===== config.mk =====
export PLATFORM = ihp-sg13g2
export DESIGN_NAME = unified_mem_arbiter
export DESIGN_NICKNAME = d
export VERILOG_FILES = /design/src/rtl/unified_mem_arbiter_pkg.sv /design/src/rtl/mem_arb_starve_ctr.sv /design/src/rtl/unified_mem_arbiter.sv
export SDC_FILE = /design/constraint.sdc
export NUM_CORES = 1
export LEC_CHECK = 0
export BUFFER_PORTS_ARGS = -buffer_cell sg13g2_buf_2
export CAP_MARGIN = 30
export CELL_PAD_IN_SITES_DETAIL_PLACEMENT = 0
export CELL_PAD_IN_SITES_GLOBAL_PLACEMENT = 1
export CORE_ASPECT_RATIO = 1.4
export CORE_MARGIN = 22
export CORE_UTILIZATION = 16
export CTS_CLUSTER_SIZE = 7
export DETAILED_ROUTE_END_ITERATION = 8
export PLACE_DENSITY = 0.83
export SETUP_SLACK_MARGIN = 0.15
export SYNTH_ARGS = -nofsm -noshare
export SYNTH_HDL_FRONTEND = slang
export SYNTH_SLANG_ARGS = --single-unit
export TNS_END_PERCENT = 20

===== constraint.sdc =====
create_clock -name CLK -period 1.4 [get_ports CLK]
set_clock_uncertainty 0.2 [all_clocks]
set_input_delay 0.07 -clock CLK [delete_from_list [all_inputs] [get_ports CLK]]
set_output_delay 0.07 -clock CLK [all_outputs]
set_load 0.1 [all_outputs]

===== src/rtl/unified_mem_arbiter_pkg.sv =====
// Shared types for the unified I/D memory arbiter.
// Response owner encoding and starvation counter sizing.
package unified_mem_arbiter_pkg;

  typedef enum logic [1:0] {
    OWN_NONE = 2'd0,
    OWN_I    = 2'd1,
    OWN_D    = 2'd2
  } owner_e;

  localparam int STARVE_MAX_DEF = 4;
  localparam int CNT_W          = 4;

endpackage


===== src/rtl/mem_arb_starve_ctr.sv =====
// Saturating count of consecutive data wins over a waiting fetch.
// Clear dominates increment; at_max_o forces the next fetch grant.
module mem_arb_starve_ctr
  import unified_mem_arbiter_pkg::*;
#(
  parameter int MAX = STARVE_MAX_DEF
) (
  input  logic clk_i,
  input  logic rst_i,
  input  logic clr_i,
  input  logic inc_i,
  output logic at_max_o
);

  localparam logic [CNT_W-1:0] MAX_C = CNT_W'(MAX);

  logic [CNT_W-1:0] cnt_q, cnt_d;

  always_comb begin
    cnt_d = cnt_q;
    if (clr_i) begin
      cnt_d = '0;
    end else if (inc_i && (cnt_q != MAX_C)) begin
      cnt_d = cnt_q + 1'b1;
    end
  end

  always_ff @(posedge clk_i) begin
    if (rst_i) begin
      cnt_q <= '0;
    end else begin
      cnt_q <= cnt_d;
    end
  end

  assign at_max_o = (cnt_q == MAX_C);

endmodule


===== src/rtl/unified_mem_arbiter.sv =====
// Fetch/data arbiter in front of one single-port SRAM.
// Data wins ties unless the fetch side has starved too long.
module unified_mem_arbiter
  import unified_mem_arbiter_pkg::*;
#(
  parameter int AWIDTH     = 12,
  parameter int DWIDTH     = 32,
  parameter int STARVE_MAX = STARVE_MAX_DEF
) (
  input  logic              CLK,
  input  logic              RST,
  input  logic              I_REQ,
  input  logic [31:0]       I_ADDR,
  output logic              I_GNT,
  output logic              I_RVALID,
  output logic [DWIDTH-1:0] I_RDATA,
  input  logic              D_REQ,
  input  logic              D_WE,
  input  logic [3:0]        D_BE,
  input  logic [31:0]       D_ADDR,
  input  logic [DWIDTH-1:0] D_WDATA,
  output logic              D_GNT,
  output logic              D_RVALID,
  output logic [DWIDTH-1:0] D_RDATA,
  output logic              M_CSN,
  output logic              M_WEN,
  output logic [3:0]        M_BE,
  output logic [AWIDTH-1:0] M_ADDR,
  output logic [DWIDTH-1:0] M_DI,
  input  logic [DWIDTH-1:0] M_DOUT
);

  owner_e owner_q, owner_d;
  logic   at_max;
  logic   i_win, d_win;

  assign i_win = I_REQ && (!D_REQ || at_max);
  assign d_win = D_REQ && !i_win;

  always_comb begin
    I_GNT   = 1'b0;
    D_GNT   = 1'b0;
    M_CSN   = 1'b1;
    M_WEN   = 1'b1;
    M_BE    = 4'b0000;
    M_ADDR  = '0;
    M_DI    = '0;
    owner_d = OWN_NONE;
    if (!RST) begin
      unique case (1'b1)
        i_win: begin
          I_GNT   = 1'b1;
          M_CSN   = 1'b0;
          M_ADDR  = I_ADDR[AWIDTH+1:2];
          owner_d = OWN_I;
        end
        d_win: begin
          D_GNT  = 1'b1;
          M_CSN  = 1'b0;
          M_WEN  = ~D_WE;
          M_ADDR = D_ADDR[AWIDTH+1:2];
          if (D_WE) begin
            M_BE = D_BE;
            M_DI = D_WDATA;
          end else begin
            owner_d = OWN_D;
          end
        end
        default: ;
      endcase
    end
  end

  // A waiting fetch accrues a strike only when data takes the slot.
  mem_arb_starve_ctr #(
    .MAX (STARVE_MAX)
  ) u_starve (
    .clk_i    (CLK),
    .rst_i    (RST),
    .clr_i    (I_GNT || !I_REQ),
    .inc_i    (D_GNT && I_REQ),
    .at_max_o (at_max)
  );

  always_ff @(posedge CLK) begin
    if (RST) begin
      owner_q <= OWN_NONE;
    end else begin
      owner_q <= owner_d;
    end
  end

  // Reset also hides a response already owed from the prior cycle.
  assign I_RVALID = !RST && (owner_q == OWN_I);
  assign D_RVALID = !RST && (owner_q == OWN_D);
  assign I_RDATA  = I_RVALID ? M_DOUT : '0;
  assign D_RDATA  = D_RVALID ? M_DOUT : '0;

  logic unused_addr_bits;
  assign unused_addr_bits = ^{I_ADDR[31:AWIDTH+2], I_ADDR[1:0],
                              D_ADDR[31:AWIDTH+2], D_ADDR[1:0]};

endmodule


# --- Word-level counts from Yosys, hierarchy flattened ---
# Cells that the tools add are included.
totals:
  ff_bits: 6
  latchBits: 0
  ram_bits: 0
  mem_bits_ro: 0
  input_bits: 137
  out_inout_bits: 118
  elab_cells: 42
  n_memories: 0
op_classes:
  n_addsub: 1
  n_mul: 0
  div: 0
  magnitude_cmp: 0
  n_eq_ne: 4
  n_shift: 0
  n_mux: 20
  bitwise: 1
  reduce_logical: 14
op_table:
  columns: ["op", "n"]
  rows:
  - ["32-bit two-way mux", 5]
  - ["12-bit one-hot mux with 2 select lines", 1]
  - ["12-bit two-way mux", 1]
  - ["4-bit two-way mux", 3]
  - ["1-bit two-way mux", 8]
  - ["1-bit logical AND", 6]
  - ["4-bit by 1-bit adder with 4-bit output (second input constant)", 1]
  - ["4-bit by 3-bit == test with 1-bit output (second input constant)", 1]
  - ["1-bit zero test", 4]
  - ["4-bit by 3-bit inequality test with 1-bit output (second input constant)", 1]
  - ["2-bit one-hot mux with 2 select lines", 1]
  - ["2-bit OR reduction", 2]
  - ["2-bit by 1-bit == test with 1-bit output (second input constant)", 1]
  - ["2-bit == test (second input constant)", 1]
  - ["1-bit logical OR", 2]
  - ["2-bit two-way mux", 1]
  - ["1-bit inverter", 1]

# --- Depth between registers and ports, before layout ---
logic_depth:
  depth_word: 9
  ltp_mapped: 6
  depth_no_buf: 4

# --- Hierarchy ---
# A second synthesis with hierarchy kept.
unflattened:
  cells_unflattened: 191
  hier_area_um2: 2090.2
modules_own_cells:
  columns: ["mod", "n_inst", "cells_per_inst", "area_per_inst_um2", "seq_area_each_um2"]
  rows:
  - ["unified_mem_arbiter", 1, 173, 1729.1, 98.0]
  - ["mem_arb_starve_ctr", 1, 18, 361.1, 196.0]

# --- Least setup slack after synthesis ---
# No wires, ideal clock.
synth_timing:
  path_kind: "register -> output"
  from: "reg u_starve.cnt_q[1]"
  to: "out M_ADDR[10]"
  arrival_time_ns: 1.379
  required_time_ns: 1.130
  slack_ns: -0.249
  path_stages_with_launch: 6
  n_path_buf: 1
  cell_sequence: "dfrbpq_1 > or2_1 > o21ai_1 > buf_2 > nand3_1 > a21oi_1"
synth_via:
  elab_chain_len: 7
synth_lines:
  columns: ["element", "line_no", "text"]
  rows:
  - ["start: declaration", "mem_arb_starve_ctr.sv:17", "logic [CNT_W-1:0] cnt_q, cnt_d;"]
  - ["start signal: assignment", "mem_arb_starve_ctr.sv:32", "cnt_q <= cnt_d;"]
  - ["4-bit by 3-bit == test with 1-bit output (*)", "mem_arb_starve_ctr.sv:36", "assign at_max_o = (cnt_q == MAX_C);"]
  - ["1-bit logical OR (*)", "unified_mem_arbiter.sv:37", "assign i_win = I_REQ && (!D_REQ || at_max);"]
  - ["1-bit logical AND (*)", "unified_mem_arbiter.sv:37", null]
  - ["1-bit zero test", "unified_mem_arbiter.sv:38", "assign d_win = D_REQ && !i_win;"]
  - ["1-bit logical AND", "unified_mem_arbiter.sv:38", null]
  - ["12-bit one-hot mux with 2 select lines (*)", "unified_mem_arbiter.sv:50", "unique case (1'b1)"]
  - ["12-bit two-way mux (*)", "unified_mem_arbiter.sv:49", "if (!RST) begin"]
  - ["end: declaration", "unified_mem_arbiter.sv:28", "output logic [AWIDTH-1:0] M_ADDR,"]
# Mark *: on every way between the ends. The rest lies on a longest branch, timed or not.

# --- Final worst setup path ---
layout_timing:
  from: "reg u_starve.cnt_q[1]"
  to: "out M_ADDR[9]"
# The elaborated chain is that of the path after synthesis.

==> impl_metrics.tcl <==
set metrics [dict create \
    run_status "finished with violations" \
    violations "setup timing" \
    gp_congestion 0.642 \
    drv_fanout 0 \
    grt_start_max_net_pins 9 \
    clk_pin_slew_ns 0.03 \
    ant_nets 0 \
    design_area_um2 8580 \
    cts_root_buffer "buf_4" \
    power.leakage_nw 450 \
    io_pins 255 \
    routed_wl_um 15300 \
    io_buffers 214 \
    taps 0 \
    relSlewSlack_pct 90.9 \
    yosys_most_used_dff "dfrbpq_1" \
    cts.sinks 6 \
    stdcell_count 438 \
    drc 0 \
    worst_slack_ns -0.0593 \
    gr-total-overflow 0 \
    die_y_um 177 \
    fmax_mhz 685 \
    end_kind "output pin" \
    powerDensity_nw_per_um2 140 \
    die_w_um 139 \
    rsz0062_at_grt "yes" \
    path_max_fanout 8 \
    core_area_um2 12600 \
    worstMarginPinSlew_ns 0.229 \
    finalPower_mw 1.21 \
    worstSetupPathType "reg -> out" \
    synth_top_area_share_pct 44.6 \
    combPwrFrac_pct 69.4 \
    crit_required_ns 1.13 \
    finalCritPeriodShare_pct 104 \
    sw_frac_of_total_pct 39.7 \
    netlist_top_cells_area "and2_1 (45%), dfrbpq_1 (14%), nand3_1 (12%)" \
    synth.most_common_cell "and2_1" \
    cap_violations 0 \
    dp_hpwl_um 13100 \
    cts_buffers 3 \
    synth_cell_types 25 \
    final_nets 576 \
    antenna_found_initial 0 \
    areaGrowthSynthToFinish_pct 322 \
    drtIter0Drc 128 \
    syn_area_um2 2030 \
    start_kind "flip-flop" \
    ys_ff_latch 6 \
    clk_latency_ns 0.16 \
    p_sw_uw 479 \
    hp-class "in -> reg" \
    metal3WireLength_um 7000 \
    p_int_uw 726 \
    synth.yosys.seq_area_share_pct 14.5 \
    viasPerCell 4.94 \
    cts_tree "done" \
    period_needed_ns 1.46 \
    dp_cells 419 \
    h-tree-depth 1 \
    start_util_pct 16.2 \
    timing_hold_violations_final 0 \
    ir_drop_v 0.00286 \
    crit_arrival_ns 1.19 \
    routedWlPerCell_um 35.0 \
    fin_tns_setup_ns -0.408 \
    synth_commonest_cells "and2_1 (100), nand3_1 (26), a21oi_1 (14), buf_1 (10), dfrbpq_1 (6)" \
    clkPwrFrac_pct 10.8 \
    grt_pass1_vias 2215 \
    clock_path_buffers 2 \
    row_count 35 \
    ff2ff_setup_slack_ns 0.24 \
    placed_area_um2 7790 \
    finalMaxSlewViolations 0 \
    track_usage_pct 7.97 \
    first_pass_iters 4 \
    die_area_um2 24700 \
    yosysWarnings 1 \
    metal4_length_um 274 \
    dr_total_vias 2164 \
    grt_pass1_wl_um 20400 \
    metal2_length_um 8050 \
    yosys.area.top_type "and2_1" \
    setup_violations 13 \
    n_antenna_cell 0 \
    synthCells 191 \
    post-route-util_pct 68.2 \
    synth_area_per_cell_um2 10.6 \
    final_layout_size_suffix_gt1_share_pct 77.6 \
    p_seq_share_pct 19.8 \
]
power groups by stage:
stage	Combinational (mW)	Clock (mW)	Sequential (mW)
after floorplan	0.360	0	0.240
after global placement	0.766	0	0.240
after detailed placement	0.776	0	0.240
after CTS	0.815	0.133	0.238
after global routing	0.860	0.145	0.238
final	0.836	0.131	0.238
state kept, by name, summed over array words and instances (netlist names):
register,flops
u_starve.cnt_q,4
owner_q,2
logic make-up (layout without fill, tap and decap cells):
logic type | count (synthesis) | count (layout) | share of synthesized area [%]
compound gates | 17 | 17 | 7.58
xor+xnor | 2 | 2 | 1.43
buf+inv | 23 | 265 | 11.9
flops | 6 | 6 | 14.5
other cells | 1 | 6 | 0.357
simple gates | 142 | 142 | 64.3
path summary, 6_finish.rpt:
kind                                  startpoint                             end  depth (start not counted)
setup / recovery  u_starve.cnt_q[1]$_SDFFE_PP0P_                       M_ADDR[9]                          6
hold / removal                               RST  u_starve.cnt_q[0]$_SDFFE_PP0P_                          4
setup reg to reg  u_starve.cnt_q[1]$_SDFFE_PP0P_           owner_q[0]$_SDFF_PP0_                          6
hold reg to reg   u_starve.cnt_q[2]$_SDFFE_PP0P_  u_starve.cnt_q[2]$_SDFFE_PP0P_                          2
stage by stage:
stage / hold WS [ns] / setup slack, ns
after floorplan: -0.0719 / -0.0835
after global placement: -0.000889 / 0.0955
after detailed placement: 0.00249 / 0.0412
after CTS: 0.0140 / -0.0360
after global routing: 0.0374 / -0.0959
final: 0.00685 / -0.0593
final cells by class:
class / count / area (µm²)
tie cells: 6 / 43.5
repair buffers: 257 / 6460
multi-input cells: 161 / 1690
flip-flops and latches: 6 / 301
fillers: 504 / 3990
inverters: 4 / 38.1
clock buffers: 4 / 50.8
repair_timing:
| item | CTS | global route |
|---|---|---|
| hold endpoints to repair | 6 | 0 |
| setup endpoints to repair | 108 | 107 |
| pin swaps | 45 | 24 |
| setup buffers | 8 | 3 |
| gates resized for setup | 105 | 41 |
| hold buffers | 4 | 0 |
critical path, stage by stage, from the launching register on:
cell      delay, ns
dfrbpq_2       0.20
or2_1          0.12
o21ai_1        0.16
buf_2          0.17
nand3_1        0.13
a21oi_2        0.13
buf_16         0.12
cell usage in the layout, fill, tap and decap left out:
cell	Yosys	layout
a21oi_1	14	5
a21oi_2	0	9
and2_1	100	20
and2_2	0	80
and3_1	3	2
and3_2	0	1
and4_2	0	1
buf_1	10	17
buf_16	0	103
buf_2	4	104
buf_4	1	8
buf_8	4	25
dfrbpq_1	6	2
dfrbpq_2	0	4
dlygate4sd3_1	0	4
inv_1	3	1
inv_2	1	2
inv_8	0	1
nand2_1	1	1
nand2b_1	1	1
nand3_1	26	26
nand4_1	1	1
nor2_1	3	3
nor2_2	1	1
nor2b_1	1	1
nor3_1	2	2
nor3_2	1	1
o21ai_1	3	3
or2_1	1	1
tiehi	1	6
xnor2_1	1	1
xor2_1	1	1
routing by layer:
metal / up-vias / share of wire [%] / GRT usage (%)
Metal1: 1098 / - / -
Metal3: 49 / 46 / 12.8
Metal2: 1017 / 53 / 19.8
Metal4: 0 / 1.8 / 0.135
Metal5: - / 0 / 0
Power figures use the tool's default switching activity.
